File: src/rtl/inner_fn_accum.sv
`timescale 1ns/1ps
// Purpose: custom-instruction front end; buffers float32 samples and sums f(x) over them with an external adder.
// Latency: PUSH/CLEAR/COUNT/empty RUN finish in 1 cycle; RUN takes N*(1+Lfn+1+Ladd)+1 cycles.
// Backpressure: start is ignored outside IDLE (no queuing); a full FIFO drops the sample and returns all-ones.
module inner_fn_accum #(
    parameter int DEPTH = 16,
    parameter int CW    = 5
) (
    input  logic        clock,
    input  logic        reset_n,
    input  logic        clk_en,
    input  logic        start,
    input  logic [1:0]  n,
    input  logic [31:0] dataa,
    output logic [31:0] result,
    output logic        done,
    output logic        fn_start,
    output logic [31:0] fn_dataa,
    input  logic        fn_done,
    input  logic [31:0] fn_result,
    output logic        add_start,
    output logic [31:0] add_a,
    output logic [31:0] add_b,
    input  logic        add_done,
    input  logic [31:0] add_result
);

    localparam int AW = $clog2(DEPTH);

    typedef enum logic [2:0] {
        IDLE, FN_ISSUE, FN_WAIT, ADD_ISSUE, ADD_WAIT, FINISH
    } state_t;

    state_t          state_q, state_d;
    logic [AW-1:0]   wr_q, wr_d, rd_q, rd_d;
    logic [CW-1:0]   count_q, count_d;
    logic [31:0]     acc_q, acc_d;
    logic [31:0]     result_q, result_d;
    logic            done_q, done_d;
    logic            fn_start_q, fn_start_d;
    logic [31:0]     fn_dataa_q, fn_dataa_d;
    logic            add_start_q, add_start_d;
    logic [31:0]     add_a_q, add_a_d;
    logic [31:0]     add_b_q, add_b_d;
    logic            mem_we;
    logic [31:0]     mem_q [DEPTH];

    // Command decode and RUN sequencing; pulse outputs default low every enabled cycle.
    always_comb begin
        state_d     = state_q;
        wr_d        = wr_q;
        rd_d        = rd_q;
        count_d     = count_q;
        acc_d       = acc_q;
        result_d    = result_q;
        done_d      = 1'b0;
        fn_start_d  = 1'b0;
        fn_dataa_d  = fn_dataa_q;
        add_start_d = 1'b0;
        add_a_d     = add_a_q;
        add_b_d     = add_b_q;
        mem_we      = 1'b0;
        case (state_q)
            IDLE: begin
                // Refusing start while done is still high keeps done from
                // ever being asserted on two consecutive enabled cycles.
                if (start && !done_q) begin
                    case (n)
                        2'd0: begin
                            if (count_q != CW'(DEPTH)) begin
                                mem_we   = 1'b1;
                                wr_d     = wr_q + AW'(1);
                                count_d  = count_q + CW'(1);
                                result_d = 32'(count_q) + 32'd1;
                            end else begin
                                result_d = 32'hFFFF_FFFF;
                            end
                            done_d = 1'b1;
                        end
                        2'd1: begin
                            if (count_q == '0) begin
                                result_d = acc_q;
                                done_d   = 1'b1;
                            end else begin
                                state_d = FN_ISSUE;
                            end
                        end
                        2'd2: begin
                            wr_d     = '0;
                            rd_d     = '0;
                            count_d  = '0;
                            acc_d    = '0;
                            result_d = '0;
                            done_d   = 1'b1;
                        end
                        default: begin
                            result_d = 32'(count_q);
                            done_d   = 1'b1;
                        end
                    endcase
                end
            end
            FN_ISSUE: begin
                fn_dataa_d = mem_q[rd_q];
                rd_d       = rd_q + AW'(1);
                count_d    = count_q - CW'(1);
                fn_start_d = 1'b1;
                state_d    = FN_WAIT;
            end
            FN_WAIT: begin
                if (fn_done) begin
                    add_b_d = fn_result;
                    state_d = ADD_ISSUE;
                end
            end
            ADD_ISSUE: begin
                add_a_d     = acc_q;
                add_start_d = 1'b1;
                state_d     = ADD_WAIT;
            end
            ADD_WAIT: begin
                if (add_done) begin
                    acc_d   = add_result;
                    state_d = (count_q != '0) ? FN_ISSUE : FINISH;
                end
            end
            FINISH: begin
                result_d = acc_q;
                done_d   = 1'b1;
                acc_d    = '0;
                state_d  = IDLE;
            end
            default: state_d = IDLE;
        endcase
    end

    // State and output registers; clk_en low freezes everything, reset needs clk_en high.
    always_ff @(posedge clock) begin
        if (clk_en) begin
            if (!reset_n) begin
                state_q     <= IDLE;
                wr_q        <= '0;
                rd_q        <= '0;
                count_q     <= '0;
                acc_q       <= '0;
                result_q    <= '0;
                done_q      <= 1'b0;
                fn_start_q  <= 1'b0;
                fn_dataa_q  <= '0;
                add_start_q <= 1'b0;
                add_a_q     <= '0;
                add_b_q     <= '0;
            end else begin
                state_q     <= state_d;
                wr_q        <= wr_d;
                rd_q        <= rd_d;
                count_q     <= count_d;
                acc_q       <= acc_d;
                result_q    <= result_d;
                done_q      <= done_d;
                fn_start_q  <= fn_start_d;
                fn_dataa_q  <= fn_dataa_d;
                add_start_q <= add_start_d;
                add_a_q     <= add_a_d;
                add_b_q     <= add_b_d;
            end
        end
    end

    // Sample storage; contents beyond the pointers are don't-care, so no reset.
    always_ff @(posedge clock) begin
        if (clk_en && reset_n && mem_we) begin
            mem_q[wr_q] <= dataa;
        end
    end

    assign result    = result_q;
    assign done      = done_q;
    assign fn_start  = fn_start_q;
    assign fn_dataa  = fn_dataa_q;
    assign add_start = add_start_q;
    assign add_a     = add_a_q;
    assign add_b     = add_b_q;

endmodule

File: config.mk
export PLATFORM = ihp-sg13g2
export DESIGN_NAME = inner_fn_accum
export DESIGN_NICKNAME = d
export VERILOG_FILES = /design/src/rtl/inner_fn_accum.sv
export SDC_FILE = /design/constraint.sdc
export NUM_CORES = 1
export LEC_CHECK = 0
export BUFFER_PORTS_ARGS = -buffer_cell sg13g2_buf_2
export CELL_PAD_IN_SITES_DETAIL_PLACEMENT = 1
export CELL_PAD_IN_SITES_GLOBAL_PLACEMENT = 2
export CORE_MARGIN = 20
export CORE_UTILIZATION = 46
export CTS_BUF_LIST = sg13g2_buf_8
export CTS_CLUSTER_SIZE = 4
export DETAILED_ROUTE_END_ITERATION = 8
export PLACE_DENSITY_LB_ADDON = 0.12
export SYNTH_ARGS = -nofsm -noshare
export SYNTH_HDL_FRONTEND = slang
export SYNTH_SLANG_ARGS = --single-unit
export TNS_END_PERCENT = 10
File: constraint.sdc
create_clock -name clock -period 1.69 [get_ports clock]
set_input_delay 0.169 -clock clock [delete_from_list [all_inputs] [get_ports clock]]
set_output_delay 0.169 -clock clock [all_outputs]
set_load 0.1 [all_outputs]
==> results of run 1 <==
[Yosys cell counts (all sizes together)]
master,instances
buf,262
tiehi,1
a21oi,38
a22oi,103
dfrbpq,691
nand2,96
nor2b,15
and2,45
nor4,8
mux4,128
nand4,5
and3,1
xnor2,1
mux2,612
a221oi,7
or4,6
o21ai,32
nand3b,3
nor3,11
a21o,12
nand3,44
or2,6
and4,3
nor2,43
nand2b,12
inv,76
[power by group]
part / internal, mW / switching, mW
registers: 23.3 / 0.382
logic: 4.41 / 3.79
clock network: 10.2 / 5.28
total: 37.9 / 9.45
[state kept, by name (all words and copies together) (netlist names)]
| name | count |
|---|---|
| wr_q | 4 |
| add_a | 32 |
| fn_start | 1 |
| count_q | 5 |
| add_b | 32 |
| state_q | 3 |
| mem_q | 512 |
| fn_dataa | 32 |
| result | 32 |
| acc_q | 32 |
| add_start | 1 |
| rd_q | 4 |
| done | 1 |
[metal layers]
layer	share of wire	wire length, um
Metal3	0.43	53760
Metal2	0.56	69760
Metal4	0.0092	1145
Metal5	0	0
[timing repair]
item	4_1_cts	5_1_grt
setup buffers	2	6
hold buffers	92	0
resized for setup	3	19
endpoints found under the hold margin	137	0
endpoints found under the setup margin	60	325
pin swaps	1	9
[tightest hold or removal path: stages]
cell	delay, ps
buf_2	60
buf_1	140
mux2_1	140
[area by class of cell]
type	count	share of cell area
inverter	76	0.005719
clock buffer	235	0.07597
clock inverter	1	0.00007460
sequential	691	0.4639
timing repair buffer	677	0.1021
multi-input combinational	1231	0.2835
tie	691	0.06873
[cell families (layout without fill, tap and decap cells)]
group	after synthesis	in the layout
AND/OR/NAND/NOR	298	298
buffers and inverters	338	989
other	1	691
flip-flops	691	691
XOR/XNOR	1	1
AO/OA/AOI/OAI	192	192
multiplexers	740	740
[worst max-delay path by stage]
stage / startpoint / end
5_1_grt: state_q[2] / result[21]
4_1_cts: state_q[2] / result[19]
6_report: state_q[0] / mem_q[9][19]
2_1_floorplan: done / mem_q[3][10]
3_3_place_gp: state_q[2] / fn_dataa[1]
3_5_place_dp: n[0] / mem_q[0][5]
[per-stage QoR]
| step | hold WS, ps | TNS, ps | utilization |
|---|---|---|---|
| 2_1_floorplan | 279.8 | 0 | - |
| 6_report | 98.02 | 0 | 0.5820 |
| 4_1_cts | 28.77 | -325.3 | 0.5809 |
| 3_5_place_dp | 298.6 | -3650 | 0.5243 |
| 3_3_place_gp | 296.2 | -2507 | 0.5243 |
| 5_1_grt | 42.34 | -4.265 | 0.5820 |
==> impl_metrics.py, run 1 <==
metrics = {
    "worst_setup_path": {
        "worstPathRequired_ps": 2010,
        "r2r_slack_ps": 90,
        "reg2reg_depth": 7,
        "start_kind": "register",
        "critPathSlowestCell": "nor4_2",
        "max_stage_delay_ps": 240,
        "timing.rr.end": "mem_q[9][19]",
        "cp_num_cells": 7,
        "r2r_start": "state_q[0]",
        "path_cells": "or4_1 -> or2_2 -> nor4_2 -> and2_1 -> buf_8 -> buf_4 -> mux2_1",
        "endpoint_kind": "register",
        "cp_max_fo": 8,
        "arrival_ps": 1920,
        "critPathKind": "register to register",
        "worst_path_dominant_cell_family": "simple AND/OR/NAND/NOR gates",
        "cp_num_buf_inv": 2,
    },
    "grt": {
        "use_metal4": 0.0009804,
        "antenna_found_initial": 0,
        "grt_usage": 0.1020,
        "grt_pass1_wl_mm": 186.5,
        "grt_pass1_vias": 23300,
        "overflow": 0,
        "grt.busiest_layer": "Metal2",
        "grt_use_metal2": 0.2555,
        "grtUsagemetal3": 0.1607,
        "grt_max_degree": 17,
    },
    "pwr": {
        "power_density_mw_per_mm2": 649.2,
        "ir_worst_vdd_mv": 12.16,
        "power_leakage_nw": 3495,
        "p_total_mw": 47.37,
    },
    "clocking": {
        "cts_num_sinks": 691,
        "cts_root_buf": "buf_8",
        "clock_path_buffers": 4,
        "path_clk_slew_ps": 30,
        "numCtsBuffers": 222,
        "clk-insertion-delay-late_ps": 450,
        "cts_htree_levels": 5,
        "cts_tree": "built",
    },
    "synthesis": {
        "syn-mean-instance-area_sq_um": 25.96,
        "synth_warnings": 1,
        "ys_ff_latch": 691,
        "yosys.area_share.simple": 0.04486,
        "syn-cell-area_sq_mm": 0.05869,
        "syn-instance-count": 2261,
        "ys_top_cells_by_area": "dfrbpq_1, mux2_1, mux4_1",
        "synth_top_area_cell": "dfrbpq_1",
        "synth-xor-area-share": 0.0002473,
        "synth_mux_area_frac": 0.2723,
        "ys_seq_area_frac": 0.5768,
        "synth_comb_area_leader": "multiplexers",
        "synth_top_cell_area_share": 0.5768,
        "yosysUniqueCellTypes": 34,
        "synth_compound_area_frac": 0.03419,
    },
    "sta": {
        "setup_viol": 0,
        "slew-limit-headroom": 0.8074,
        "skew_ps": 16.99,
        "finalHoldViolCount": 0,
        "slew_violations": 0,
        "timing.fmax_mhz": 626.8,
        "timing.final.ws_setup_ps": 94.48,
        "period_share": 0.9441,
        "fin_crit_ps": 1596,
        "tightestPinTransition_ps": 482.8,
        "drv_fanout": 1,
    },
    "cells_and_area": {
        "drive_above_1_share": 0.1863,
        "n_fill_cell": 7202,
        "multiInputGateArea_sq_mm": 0.02068,
        "area_delta_synth_final_pct": 24.32,
        "register_area_sq_mm": 0.03385,
        "diodes": 0,
        "layoutNonFillerInstCount": 3602,
        "nets": 3694,
        "final_area_sq_mm": 0.07296,
        "layout_common_cells": "dfrbpq_1, tiehi, mux2_1",
    },
    "worst_hold_path": {
        "hp-class": "input port to register",
        "hold-path-endpoint": "mem_q[8][22]",
        "min_path_cells": 3,
        "min_from": "dataa[22]",
    },
    "routing": {
        "drt-initial-drc-count": 952,
        "drcViolationCount": 0,
        "wire_per_inst_um": 34.61,
        "routed_wl_mm": 124.7,
        "antenna_left": 0,
        "firstDrtPassIters": 4,
        "vias": 20660,
        "via_per_inst": 5.734,
    },
    "die": {
        "ios": 235,
        "fp.dieH_um": 397.2,
        "rows": 93,
        "die_x_um": 397.2,
        "dieArea_sq_mm": 0.1578,
        "initial_utilization": 0.4681,
        "coreArea_sq_mm": 0.1254,
        "nWellTaps": 0,
    },
    "placement": {
        "place_ws_ps": -113.9,
        "io_buffers": 234,
        "place_inst": 3266,
        "placed_cell_area_sq_mm": 0.06574,
        "dp_hpwl_mm": 92.26,
        "place.gp.congestion": 0.5345,
    },
    "run_status": {
        "outcome": "finished with violations",
        "violations": "fanout limit",
    },
    "flow_run": {
        "cap_violations": 0,
    },
}
(Power assumes the default switching activity.)
==> run 2: changes to the inputs <==
==> constraint.sdc (replaced) <==
create_clock -name clock -period 1.8 [get_ports clock]
set_input_delay 0.18 -clock clock [delete_from_list [all_inputs] [get_ports clock]]
set_output_delay 0.18 -clock clock [all_outputs]
set_load 0.1 [all_outputs]
==> run 2 against run 1 <==
  * The run still ends with fanout limit unresolved
  * Core utilization fell by 0.41 points
  * Combinational power decreased by 7.7%
  * First-iteration DRC count fell by 30%
  * Clock-buffer cell count unchanged
  * Clock skew is 3.4 ps higher
  * Fmax down 6.1%
  * Design area fell by 0.70%
  * Worst setup slack improved by 6.0 ps
  * Via count fell by 0.61%
  * Register-to-register slack hardly changed
  * Highest routed layer is now Metal5
==> impl_metrics.py, run 2 (synthesis results as in run 1) <==
metrics = {
    "run_status": {
        "violations": "fanout limit",
        "outcome": "finished with violations",
    },
    "cells_and_area": {
        "area_delta_synth_final_pct": 23.45,
        "diodes": 0,
        "utilization": 0.5779,
        "n_fill_cell": 7198,
        "top_register": "mem_q",
        "layout_common_cells": "dfrbpq_1, tiehi, mux2_1",
        "drive_above_1_share": 0.1764,
        "largest_register_ffs": 512,
        "nets": 3681,
    },
    "grt": {
        "overflow": 0,
        "grt_pass1_vias": 23090,
        "grt_max_degree": 17,
        "antenna_found_initial": 0,
        "grt_pass1_wl_mm": 183.6,
        "grt_usage": 0.1000,
    },
    "routing": {
        "metal4_length_mm": 1.037,
        "antenna_left": 0,
        "firstDrtPassIters": 4,
        "routed_wl_mm": 122.6,
        "wire_per_inst_um": 34.15,
        "vias": 20530,
        "drt-initial-drc-count": 670,
        "wl_metal2_mm": 69.24,
        "wl_metal3_mm": 52.28,
        "drcViolationCount": 0,
        "via_per_inst": 5.720,
    },
    "die": {
        "fp.dieH_um": 397.2,
        "initial_utilization": 0.4681,
        "coreArea_sq_mm": 0.1254,
        "nWellTaps": 0,
        "ios": 235,
        "dieArea_sq_mm": 0.1578,
        "die_x_um": 397.2,
        "rows": 93,
    },
    "clocking": {
        "clk-insertion-delay-late_ps": 450,
        "path_clk_slew_ps": 30,
        "cts_num_sinks": 691,
        "numCtsBuffers": 222,
        "cts_tree": "built",
        "cts_htree_levels": 5,
        "clock_path_buffers": 4,
        "cts_root_buf": "buf_8",
    },
    "worst_setup_path": {
        "r2r_slack_ps": 100,
        "start_kind": "register",
        "endpoint_kind": "register",
        "reg2reg_depth": 7,
        "arrival_ps": 2020,
        "worstPathRequired_ps": 2120,
        "critPathKind": "register to register",
        "cp_max_fo": 6,
    },
    "sta": {
        "slew-limit-headroom": 0.8281,
        "period_share": 0.9442,
        "drv_fanout": 1,
        "fin_crit_ps": 1699,
        "holdWs_ps": 88.25,
        "finalHoldViolCount": 0,
        "timing.final.ws_setup_ps": 100.5,
        "setup_viol": 0,
        "rsz0062_at_grt": "true",
        "tightestPinTransition_ps": 431.0,
        "timing.fmax_mhz": 588.4,
        "tns_ps": 0,
        "skew_ps": 20.43,
        "slew_violations": 0,
    },
    "pwr": {
        "ir_worst_vdd_mv": 14.95,
        "power_density_mw_per_mm2": 612.4,
        "power_leakage_nw": 3520,
        "p_total_mw": 44.37,
    },
    "placement": {
        "place_ws_ps": 19.18,
        "dp_hpwl_mm": 91.02,
        "io_buffers": 234,
        "place.gp.congestion": 0.5329,
    },
    "worst_hold_path": {
        "hp-class": "input port to register",
        "min_path_cells": 3,
    },
    "flow_run": {
        "cap_violations": 0,
    },
}
## run 2: area by class of cell
cell class	count	area (sq um)	area share
Inverter	76	415.5	0.005734
Clock buffer	235	5543	0.07650
Clock inverter	1	5.443	0.00007512
Timing Repair Buffer	664	6978	0.09631
Multi-Input combinational cell	1231	20650	0.2850
Sequential cell	691	33850	0.4672
Tie cell	691	5015	0.06921
## run 2: power breakdown
part	internal [mW]	switching [mW]	total, mW
combinational	4.07	3.50	7.57
sequential	21.9	0.335	22.2
clock	9.54	5.01	14.6
## run 2: final timing paths
path,startpoint,endpoint
max,state_q[1],mem_q[14][25]
min,clk_en,rd_q[0]
max reg2reg,state_q[1],mem_q[14][25]
min reg2reg,fn_dataa[12],fn_dataa[12]
## run 2: per-layer routing
metal   part of all wire  track usage  vias to the layer above
Metal5          0.000049            0                        -
Metal4            0.0085    0.0009009                        2
Metal3              0.43       0.1565                      145
Metal2              0.56       0.2519                     9619
Metal1                 -            -                    10760
## run 2: critical path, cell delays in order, from the launching register on
cell and delay (ps):
dfrbpq_1 180, or4_1 220, or2_1 190, nor4_2 210, buf_1 160, nand2_2 240, buf_2 210, mux2_1 160
## run 2: timing repair
item,in CTS,in global routing
resized for setup,0,9
setup buffers,0,6
hold buffers,93,0
endpoints found under the hold margin,139,0
setup endpoints to repair,0,202
## run 2: per-stage QoR
step,cell area (sq um),cells
2_1_floorplan,63700,2951
3_3_place_gp,65290,3254
3_5_place_dp,65290,3254
4_1_cts,72350,3583
5_1_grt,72460,3589
6_report,72460,3589
==> run 3: changes to the inputs <==
--- a/config.mk
+++ b/config.mk
@@ -8,11 +8,12 @@
 export BUFFER_PORTS_ARGS = -buffer_cell sg13g2_buf_2
 export CELL_PAD_IN_SITES_DETAIL_PLACEMENT = 1
 export CELL_PAD_IN_SITES_GLOBAL_PLACEMENT = 2
-export CORE_MARGIN = 20
+export CORE_MARGIN = 25
 export CORE_UTILIZATION = 46
 export CTS_BUF_LIST = sg13g2_buf_8
 export CTS_CLUSTER_SIZE = 4
 export DETAILED_ROUTE_END_ITERATION = 8
+export GPL_TIMING_DRIVEN = 0
 export PLACE_DENSITY_LB_ADDON = 0.12
 export SYNTH_ARGS = -nofsm -noshare
 export SYNTH_HDL_FRONTEND = slang
==> run 3 against run 2 <==
  * The run still ends with fanout limit unresolved
  * Design area grew 3.6%
  * Fmax fell by 3.3%
  * Via count grew 4.1%
==> impl_metrics.py, run 3 (synthesis results as in run 1) <==
metrics = {
    "run_status": {
        "outcome": "finished with violations",
        "violations": "fanout limit",
    },
    "worst_setup_path": {
        "cp_max_fo": 8,
        "r2r_slack_ps": 40,
        "path_cells": "buf_8 -> or4_1 -> or2_1 -> buf_4 -> or4_1 -> buf_2 -> nor4_2 -> buf_8 -> buf_16 -> buf_8 -> mux2_1",
        "cp_common_cell": "buf_8",
        "max_stage_delay_ps": 220,
        "endpoint_kind": "register",
        "critPathSlowestCell": "or4_1",
        "critPathKind": "register to register",
        "arrival_ps": 2070,
        "worstPathRequired_ps": 2120,
        "start_kind": "register",
    },
    "clocking": {
        "cts_htree_levels": 5,
        "cts_num_sinks": 691,
        "numCtsBuffers": 222,
        "cts_root_buf": "buf_8",
        "clock_path_buffers": 4,
        "clk-insertion-delay-late_ps": 460,
        "cts_tree": "built",
        "path_clk_slew_ps": 20,
    },
    "routing": {
        "wl_metal3_mm": 62.68,
        "firstDrtPassIters": 5,
        "wire_per_inst_um": 39.27,
        "vias": 21370,
        "routed_wl_mm": 143.9,
        "antenna_left": 0,
        "metal4_length_mm": 2.236,
        "wl_metal2_mm": 78.97,
        "drcViolationCount": 0,
        "via_per_inst": 5.831,
        "drt-initial-drc-count": 923,
    },
    "pwr": {
        "swShare": 0.2088,
        "p_sw_mw": 9.445,
        "seq_power_share": 0.491,
        "clockPowerShare": 0.323,
        "p_int_mw": 35.78,
        "pwr-share-comb": 0.186,
        "power_leakage_nw": 3498,
        "ir_worst_vdd_mv": 8.441,
        "p_total_mw": 45.23,
        "power_density_mw_per_mm2": 602.8,
    },
    "cells_and_area": {
        "layout_common_cells": "dfrbpq_1, tiehi, mux2_1",
        "nets": 3756,
        "diodes": 0,
        "n_fill_cell": 7206,
        "drive_above_1_share": 0.1905,
        "largest_register_ffs": 512,
        "top_register": "mem_q",
        "layoutNonFillerInstCount": 3664,
        "area_delta_synth_final_pct": 27.84,
        "register_area_sq_mm": 0.03385,
        "final_area_sq_mm": 0.07503,
        "utilization": 0.5921,
        "multiInputGateArea_sq_mm": 0.02065,
    },
    "placement": {
        "placed_cell_area_sq_mm": 0.06672,
        "place.gp.congestion": 0.5100,
        "io_buffers": 198,
        "place_ws_ps": -1012,
        "place_inst": 3317,
        "dp_hpwl_mm": 108.6,
    },
    "die": {
        "rows": 94,
        "fp.dieH_um": 407.2,
        "nWellTaps": 0,
        "die_x_um": 407.2,
        "initial_utilization": 0.4632,
        "dieArea_sq_mm": 0.1658,
        "coreArea_sq_mm": 0.1267,
        "ios": 235,
    },
    "grt": {
        "grt_pass1_vias": 23760,
        "grt_usage": 0.1119,
        "grt_max_degree": 17,
        "overflow": 0,
        "antenna_found_initial": 0,
        "grt_pass1_wl_mm": 207.2,
    },
    "sta": {
        "holdWs_ps": 122.3,
        "rsz0062_at_grt": "true",
        "timing.fmax_mhz": 569.2,
        "timing.final.ws_setup_ps": 43.06,
        "tightestPinTransition_ps": 522.5,
        "tns_ps": 0,
        "setup_viol": 0,
        "finalHoldViolCount": 0,
        "skew_ps": 16.04,
        "period_share": 0.9761,
        "slew_violations": 0,
        "drv_fanout": 1,
        "fin_crit_ps": 1757,
        "slew-limit-headroom": 0.7916,
    },
    "worst_hold_path": {
        "hp-class": "input port to register",
    },
    "flow_run": {
        "cap_violations": 0,
    },
}
-- run 3: cell types whose count changed in the layout (fill, tap and decap cells not counted), moves of 4 or more --
cell | before | now
buf_4 | 41 | 71
dlygate4sd3_1 | 93 | 97
buf_2 | 309 | 270
buf_1 | 193 | 200
buf_16 | 0 | 30
buf_8 | 263 | 306
-- run 3: area by class of cell --
type | instances | area share
clock buffers | 235 | 0.07388
inverters | 76 | 0.005538
multi-input cells | 1231 | 0.2752
plain buffers | 261 | 0.05182
flip-flops and latches | 691 | 0.4512
clock inverters | 1 | 0.00007255
tie cells | 691 | 0.06684
repair buffers | 478 | 0.07547
-- run 3: metal layers --
metal | vias to the layer above | GRT usage | share of wire
Metal1 | 10960 | - | -
Metal2 | 10210 | 0.2744 | 0.55
Metal3 | 202 | 0.1788 | 0.44
Metal4 | 0 | 0.003918 | 0.016
Metal5 | - | 0 | 0
-- run 3: worst max-delay path, delay by kind of cell (launching register included) --
kind          cells  cell delay [ps]
simple gates      4              680
mux               1              170
buf+inv           6              590
flops             1              180
-- run 3: timing repair --
action	in CTS	in global routing
hold buffers	96	1
hold endpoints to repair	242	1
pin swaps	6	4
endpoints found under the setup margin	470	466
setup buffers	4	11
gates resized for setup	179	67
-- run 3: path summary, 6_finish.rpt --
kind | startpoint | to | depth (start not counted)
max | state_q[0] | mem_q[3][5] | 11
min | clk_en | fn_start | 3
max reg2reg | state_q[0] | mem_q[3][5] | 11
min reg2reg | fn_dataa[10] | fn_dataa[10] | 2
-- run 3: power by group through the flow --
stage / Clock, mW / Combinational (mW) / Sequential (mW)
final: 14.6 / 8.43 / 22.2
after global routing: 15.3 / 8.87 / 22.3
after CTS: 14.6 / 8.37 / 22.2
after detailed placement: 0 / 8.13 / 22.4
after global placement: 0 / 7.76 / 22.3
after floorplan: 0 / 5.16 / 23.3
